[config.mk]
export PLATFORM = ihp-sg13g2
export DESIGN_NAME = branch_predictor_flat
export DESIGN_NICKNAME = d
export VERILOG_FILES = /design/src/rtl/bp_pkg.sv /design/src/rtl/branch_predictor_if.sv /design/src/rtl/bp_stat_ctr.sv /design/src/rtl/branch_predictor.sv /design/src/flat_wrapper.sv
export SDC_FILE = /design/constraint.sdc
export NUM_CORES = 1
export LEC_CHECK = 0
export ABC_AREA = 1
export BUFFER_PORTS_ARGS = -buffer_cell sg13g2_buf_2
export CELL_PAD_IN_SITES_DETAIL_PLACEMENT = 1
export CELL_PAD_IN_SITES_GLOBAL_PLACEMENT = 1
export CORE_MARGIN = 20
export CORE_UTILIZATION = 30
export CTS_CLUSTER_DIAMETER = 50
export DETAILED_ROUTE_END_ITERATION = 16
export PLACE_DENSITY_LB_ADDON = 0.1
export SLEW_MARGIN = 5
export SYNTH_ARGS = -nofsm -noshare
export SYNTH_HDL_FRONTEND = slang
export SYNTH_HIERARCHICAL = 1
export SYNTH_SLANG_ARGS = --single-unit
export TNS_END_PERCENT = 1
[constraint.sdc]
create_clock -name clk -period 6.2 [get_ports clk]
set_clock_uncertainty 0.1 [all_clocks]
set_input_delay 0.62 -clock clk [delete_from_list [all_inputs] [get_ports clk]]
set_output_delay 0.62 -clock clk [all_outputs]
set_load 0.02 [all_outputs]
[src/rtl/bp_pkg.sv]
// Shared types and helpers for the fetch-stage branch predictor:
// 2-bit direction counter encodings and their saturating update.
package bp_pkg;

    localparam int unsigned STAT_W = 32;
    localparam int unsigned CTR_W  = 2;

    typedef enum logic [CTR_W-1:0] {
        CTR_SNT = 2'b00,
        CTR_WNT = 2'b01,
        CTR_WT  = 2'b10,
        CTR_ST  = 2'b11
    } ctr_e;

    // New entries start weakly taken so one not-taken outcome flips them.
    localparam ctr_e CTR_ALLOC = CTR_WT;

    function automatic ctr_e ctr_next(input ctr_e ctr, input logic taken);
        ctr_e res;
        res = ctr;
        if (taken) begin
            if (ctr != CTR_ST) res = ctr_e'(CTR_W'(ctr) + CTR_W'(1));
        end else begin
            if (ctr != CTR_SNT) res = ctr_e'(CTR_W'(ctr) - CTR_W'(1));
        end
        return res;
    endfunction

endpackage

[src/rtl/branch_predictor_if.sv]
// Fetch lookup, EX training and statistics signals of the branch predictor.
interface branch_predictor_if #(
    parameter int unsigned XLEN    = 32,
    parameter int unsigned PC_BITS = 12
);

    logic [PC_BITS-1:0] F_pc;
    logic               F_BP_taken;
    logic [PC_BITS-1:0] F_BP_target_pc;
    logic               EX_brn;
    logic [PC_BITS-1:0] EX_pc;
    logic               EX_true_taken;
    logic [XLEN-1:0]    EX_alu_out;
    logic               EX_taken;
    logic [31:0]        BP_branch_cnt;
    logic [31:0]        BP_mispred_cnt;

    modport master (
        output F_pc, EX_brn, EX_pc, EX_true_taken, EX_alu_out, EX_taken,
        input  F_BP_taken, F_BP_target_pc, BP_branch_cnt, BP_mispred_cnt
    );

    modport slave (
        input  F_pc, EX_brn, EX_pc, EX_true_taken, EX_alu_out, EX_taken,
        output F_BP_taken, F_BP_target_pc, BP_branch_cnt, BP_mispred_cnt
    );

endinterface

[src/rtl/bp_stat_ctr.sv]
// 32-bit event counter that saturates at all-ones instead of wrapping.
module bp_stat_ctr
    import bp_pkg::*;
(
    input  logic              clk,
    input  logic              rst,
    input  logic              inc,
    output logic [STAT_W-1:0] count
);

    logic [STAT_W-1:0] count_q;
    logic [STAT_W-1:0] count_d;

    always_comb begin
        count_d = count_q;
        if (inc && (count_q != {STAT_W{1'b1}})) count_d = count_q + STAT_W'(1);
    end

    always_ff @(posedge clk) begin
        if (rst) count_q <= '0;
        else     count_q <= count_d;
    end

    assign count = count_q;

endmodule

[src/rtl/branch_predictor.sv]
// Direct-mapped BTB with per-entry 2-bit direction counters; combinational
// lookup from the fetch PC, trained by the resolved branch from EX.
module branch_predictor
    import bp_pkg::*;
#(
    parameter int unsigned XLEN        = 32,
    parameter int unsigned PC_BITS     = 12,
    parameter int unsigned BTB_ENTRIES = 16
) (
    input  logic              clk,
    input  logic              rst,
    branch_predictor_if.slave bp
);

    localparam int unsigned IDX_BITS = $clog2(BTB_ENTRIES);
    localparam int unsigned TAG_BITS = PC_BITS - IDX_BITS;

    logic [BTB_ENTRIES-1:0] valid_q, valid_d;
    logic [TAG_BITS-1:0]    tag_q    [BTB_ENTRIES];
    logic [TAG_BITS-1:0]    tag_d    [BTB_ENTRIES];
    logic [PC_BITS-1:0]     target_q [BTB_ENTRIES];
    logic [PC_BITS-1:0]     target_d [BTB_ENTRIES];
    ctr_e                   ctr_q    [BTB_ENTRIES];
    ctr_e                   ctr_d    [BTB_ENTRIES];

    logic [IDX_BITS-1:0] f_idx, ex_idx;
    logic [TAG_BITS-1:0] f_tag, ex_tag;
    logic [PC_BITS-1:0]  ex_target;
    logic                f_hit, f_taken, ex_hit;
    logic [STAT_W-1:0]   branch_cnt, mispred_cnt;

    assign f_idx     = bp.F_pc[IDX_BITS-1:0];
    assign f_tag     = bp.F_pc[PC_BITS-1:IDX_BITS];
    assign ex_idx    = bp.EX_pc[IDX_BITS-1:0];
    assign ex_tag    = bp.EX_pc[PC_BITS-1:IDX_BITS];
    assign ex_target = bp.EX_alu_out[PC_BITS-1:0];

    generate
        if (XLEN > PC_BITS) begin : g_alu_hi
            logic unused_alu_hi;
            assign unused_alu_hi = ^bp.EX_alu_out[XLEN-1:PC_BITS];
        end
    endgenerate

    // Lookup reads registered state only: no bypass from a same-cycle update.
    assign f_hit   = valid_q[f_idx] && (tag_q[f_idx] == f_tag);
    assign f_taken = f_hit && ctr_q[f_idx][1];
    assign ex_hit  = valid_q[ex_idx] && (tag_q[ex_idx] == ex_tag);

    assign bp.F_BP_taken     = f_taken;
    assign bp.F_BP_target_pc = f_taken ? target_q[f_idx] : bp.F_pc + PC_BITS'(1);

    always_comb begin
        valid_d  = valid_q;
        tag_d    = tag_q;
        target_d = target_q;
        ctr_d    = ctr_q;
        if (bp.EX_brn) begin
            if (ex_hit) begin
                ctr_d[ex_idx] = ctr_next(ctr_q[ex_idx], bp.EX_true_taken);
                if (bp.EX_true_taken) target_d[ex_idx] = ex_target;
            end else if (bp.EX_true_taken) begin
                valid_d[ex_idx]  = 1'b1;
                tag_d[ex_idx]    = ex_tag;
                target_d[ex_idx] = ex_target;
                ctr_d[ex_idx]    = CTR_ALLOC;
            end
        end
    end

    always_ff @(posedge clk) begin
        if (rst) begin
            valid_q <= '0;
            for (int unsigned i = 0; i < BTB_ENTRIES; i++) begin
                tag_q[i]    <= '0;
                target_q[i] <= '0;
                ctr_q[i]    <= CTR_WNT;
            end
        end else begin
            valid_q  <= valid_d;
            tag_q    <= tag_d;
            target_q <= target_d;
            ctr_q    <= ctr_d;
        end
    end

    bp_stat_ctr u_branch_cnt (
        .clk   (clk),
        .rst   (rst),
        .inc   (bp.EX_brn),
        .count (branch_cnt)
    );

    bp_stat_ctr u_mispred_cnt (
        .clk   (clk),
        .rst   (rst),
        .inc   (bp.EX_brn && bp.EX_taken),
        .count (mispred_cnt)
    );

    assign bp.BP_branch_cnt  = branch_cnt;
    assign bp.BP_mispred_cnt = mispred_cnt;

endmodule

[src/flat_wrapper.sv]
// flat-port wrapper written by rule: the top's interface ports become plain ports
module branch_predictor_flat import bp_pkg::*;
#(
    parameter int unsigned XLEN        = 32,
    parameter int unsigned PC_BITS     = 12,
    parameter int unsigned BTB_ENTRIES = 16
)
  (clk, rst, bp_F_pc, bp_EX_brn, bp_EX_pc, bp_EX_true_taken, bp_EX_alu_out, bp_EX_taken, bp_F_BP_taken, bp_F_BP_target_pc, bp_BP_branch_cnt, bp_BP_mispred_cnt);
  branch_predictor_if #(.XLEN(XLEN), .PC_BITS(PC_BITS)) bp_i ();
  input  logic clk;
  input  logic rst;
  input wire logic [$bits(bp_i.F_pc)-1:0] bp_F_pc;
  input wire logic [$bits(bp_i.EX_brn)-1:0] bp_EX_brn;
  input wire logic [$bits(bp_i.EX_pc)-1:0] bp_EX_pc;
  input wire logic [$bits(bp_i.EX_true_taken)-1:0] bp_EX_true_taken;
  input wire logic [$bits(bp_i.EX_alu_out)-1:0] bp_EX_alu_out;
  input wire logic [$bits(bp_i.EX_taken)-1:0] bp_EX_taken;
  output wire logic [$bits(bp_i.F_BP_taken)-1:0] bp_F_BP_taken;
  output wire logic [$bits(bp_i.F_BP_target_pc)-1:0] bp_F_BP_target_pc;
  output wire logic [$bits(bp_i.BP_branch_cnt)-1:0] bp_BP_branch_cnt;
  output wire logic [$bits(bp_i.BP_mispred_cnt)-1:0] bp_BP_mispred_cnt;
  assign bp_i.F_pc = bp_F_pc;
  assign bp_i.EX_brn = bp_EX_brn;
  assign bp_i.EX_pc = bp_EX_pc;
  assign bp_i.EX_true_taken = bp_EX_true_taken;
  assign bp_i.EX_alu_out = bp_EX_alu_out;
  assign bp_i.EX_taken = bp_EX_taken;
  assign bp_F_BP_taken = bp_i.F_BP_taken;
  assign bp_F_BP_target_pc = bp_i.F_BP_target_pc;
  assign bp_BP_branch_cnt = bp_i.BP_branch_cnt;
  assign bp_BP_mispred_cnt = bp_i.BP_mispred_cnt;
  branch_predictor #(.XLEN(XLEN), .PC_BITS(PC_BITS), .BTB_ENTRIES(BTB_ENTRIES)) u_core (.clk(clk), .rst(rst), .bp(bp_i));
endmodule
==> impl_results.md <==
* Nets at 3,856
* Compound-Gate Fraction of Synth Area at 19.6%
* Xor and xnor area share after synthesis at between 1.5 and 2%
* Skew-Pair Late Insertion Delay at 0.35 ns
* Initial core utilization at 30.3%
* Share of the synthesized area in the top cell type at a little under half
* Setup Slack @ Placement at 1.95 ns
* Drt pass-1 iters at 4
* Tot GR Track Use at 8.87%
* Clock Pin Slew Worst Setup and Hold Paths at 0.02 ns
* Slew margin rel. at 73.0%
* Crit-path max FO at 8
* Cell Pwr Density at around 160 nW/um^2
* Core footprint at 153,000 um^2
* Fill cell count at approximately 11,000
* Final instance area at 55,700 um^2
* Vias per cell at around 5.9
* Main combinational cell family by area after synthesis: simple AND/OR/NAND/NOR gates
* Period utilization at 67.6%
* Worst vdd rail ir drop at ~4200 uV
* Area leader, netlist: dfrbpq_1
* Yosys warning count at 6
* Highest Clock Rate at around 240 MHz
* Setup bufs post-CTS at 0
* Die Footprint at 187,000 um^2
* Post-synth top cells: dfrbpq_1 (432), a21oi_1 (420), nand2_1 (369)
* P_leak at approximately 6000 nW
* First-pass GRT wire length at 191 mm
* Flops & latches, synth at around 430
* Placed Area at 48,600 um^2
* WL final at 129 mm
* Mean Syn Cell Area at approximately 15 um^2
* Library cells used by synthesis at 35
* Final Max Tran Viols at 0
* Final hold slack at 0.200 ns
* Hold Violations, Final at 0
* Final Critical Period at 4.19 ns
* H-tree depth at 4
* Max-fanout violation count at 2
* IO buf count at about 120
* Mux share of post-synthesis cell area at 0.0392%
* GP Congestion at 0.500
* Slowest CP cell: nor2b_1
* Worst reg-to-reg path cell count at 14
* Hold depth at 2
* Setup TNS at 0 ns
* Failing checks: fanout limit
* Largest net degree at the start of global routing at 17
* CTS tree: built
* Post-Syn Instances at 3,079
* Placed cells at 3,673
* Final setup margin at 2.01 ns
* Worst Path Required at approximately 5.5 ns
* Well Taps at 0
* Die height at 433 um
* Via count at 22,700
* Critical path's largest stage delay at 0.37 ns
* Most frequent cell after synthesis: dfrbpq_1
* Syn Std Cell Area at 46,300 um^2
* Worst slew pin tran at 0.677 ns
* Average wire per standard cell at ~33 um
* Antenna-violating nets left at 0
* Die Width at 433 um
* RSZ-0062 raised after global routing: no
* Number of buffers created by CTS at 120
* Vias in the first global route at 24,300
* Simple-gate portion of the synthesized area at 20.4%
* Share of the yosys chip area belonging to registers at 45.7%
* Max-cap violations at 0
* Post-DP HPWL at 99.3 mm
* Synth top area cells: dfrbpq_1 (46%), a21oi_1 (8.2%), o21ai_1 (7.0%)
* Hold Crit Class: reg -> reg
* Hold-fix buffers at CTS at 0
* Gates resized, CTS repair at 0
* Iteration-0 DRC Markers at 874
* Initial antenna violation count at 0
* Worst-case clock buffer depth at 3
* Area Overhead vs Synth at 20.2%
* Kind of critical path: in -> out
* GR Overflow Total at 0
* Std-Cell Rows at 103
* Share of cells above drive strength 1 at 15.0%
* Non-filler cells in the finished layout at 3,886
* Main synth FF type: dfrbpq_1
* CP Launch Type: input pin
* DRC at 0
* Cells along the critical path: buf_2 > nand2_2 > inv_4 > buf_1 > buf_1 > nand2_1 > nand3_1 > nand3_1 > nand2_1 > xnor2_1 > a21oi_1 > nand3_1 > nor2b_1 > nand2_2 > buf_1 > nand2_1 > nand2_1 > buf_2
* Outcome: complete, but fails checks
* Ports at 138
* Sink Count at 432
* Most numerous cell on the critical path: nand2_1
* CP endpoint kind: primary output
* CP arrival at 3.47 ns
* Clock Root Buffer: buf_16
* Final setup viols at 0
==> area by class of cell <==
type	instances	area [um^2]	share of cell area (%)
Sequential cell	432	21200	38.0
Multi-Input combinational cell	2088	19300	34.6
Clock buffer	158	6670	12.0
Timing Repair Buffer	444	3430	6.17
Tie cell	432	3140	5.63
Inverter	277	1590	2.85
Clock inverter	51	410	0.737
Antenna cell	4	21.8	0.0391
==> cell usage in the layout, fill, tap and decap left out, types with 2 or more instances in the layout <==
cell and n:
a21o_1 4, a21oi_1 420, a21oi_2 29, a221oi_1 11
a22oi_1 130, and2_1 5, antennanp 4, buf_1 327
buf_16 135, buf_2 117, buf_8 23, dfrbpq_1 432
inv_1 275, inv_2 30, inv_4 21, nand2_1 369
nand2_2 103, nand2b_1 12, nand3_1 273, nand4_1 18
nor2_1 149, nor2_2 113, nor2b_1 21, nor2b_2 2
nor3_1 8, nor3_2 9, nor4_1 7, o21ai_1 355
tiehi 432, xnor2_1 43, xor2_1 5
==> registers in the layout, summed over array words and instances (netlist names) <==
name and cells:
u_core/tag_q 128, u_core/target_q 192, u_core/valid_q 16, u_core/ctr_q 32, u_core/u_mispred_cnt/count 32, u_core/u_branch_cnt/count 32
==> critical path, delay by kind of cell <==
kind	cells	cell delay [ns]
AOI/OAI and AO/OA	1	0.15
xor gates and xnor gates	1	0.08
buffers and inverters	6	1.07
and+or+nand+nor	10	1.51
==> routing by layer <==
layer   up-vias  wire length, um  part of all wire (%)  GRT usage, %
Metal1    11700                -                     -             -
Metal2    10700            67900                    53          21.3
Metal3      293            58400                    45          14.6
Metal4        2             2860                   2.2         0.233
Metal5        -                2                0.0015             0
==> cells by family after synthesis <==
logic type	Yosys count
AOI/OAI and AO/OA	949
xor gates and xnor gates	48
buffers and inverters	556
DFF	432
muxes	1
other	3
and+or+nand+nor	1090
==> final timing paths <==
path / slack [ns] / startpoint / to
worst max register to register: 2.61 / u_core/u_mispred_cnt/count[0] / u_core/u_mispred_cnt/count[3]
worst min-delay path: 0.20 / u_core/tag_q[39] / u_core/tag_q[39]
worst min register to register: 0.20 / u_core/tag_q[39] / u_core/tag_q[39]
worst max-delay path: 2.01 / bp_F_pc[1] / bp_F_BP_target_pc[7]
==> report_power, final <==
part	internal (mW)	switching, mW
clock network	3.47	1.32
logic	0.115	0.317
registers	3.84	0.0315
==> per-stage QoR <==
step                util (%)  total power, mW
global placement        31.8             4.32
global route            36.4             9.33
finish                  36.4             9.09
floorplan                  -             4.19
CTS                     36.4             9.13
detailed placement      31.8             4.33
Power figures use the tool's default switching activity.
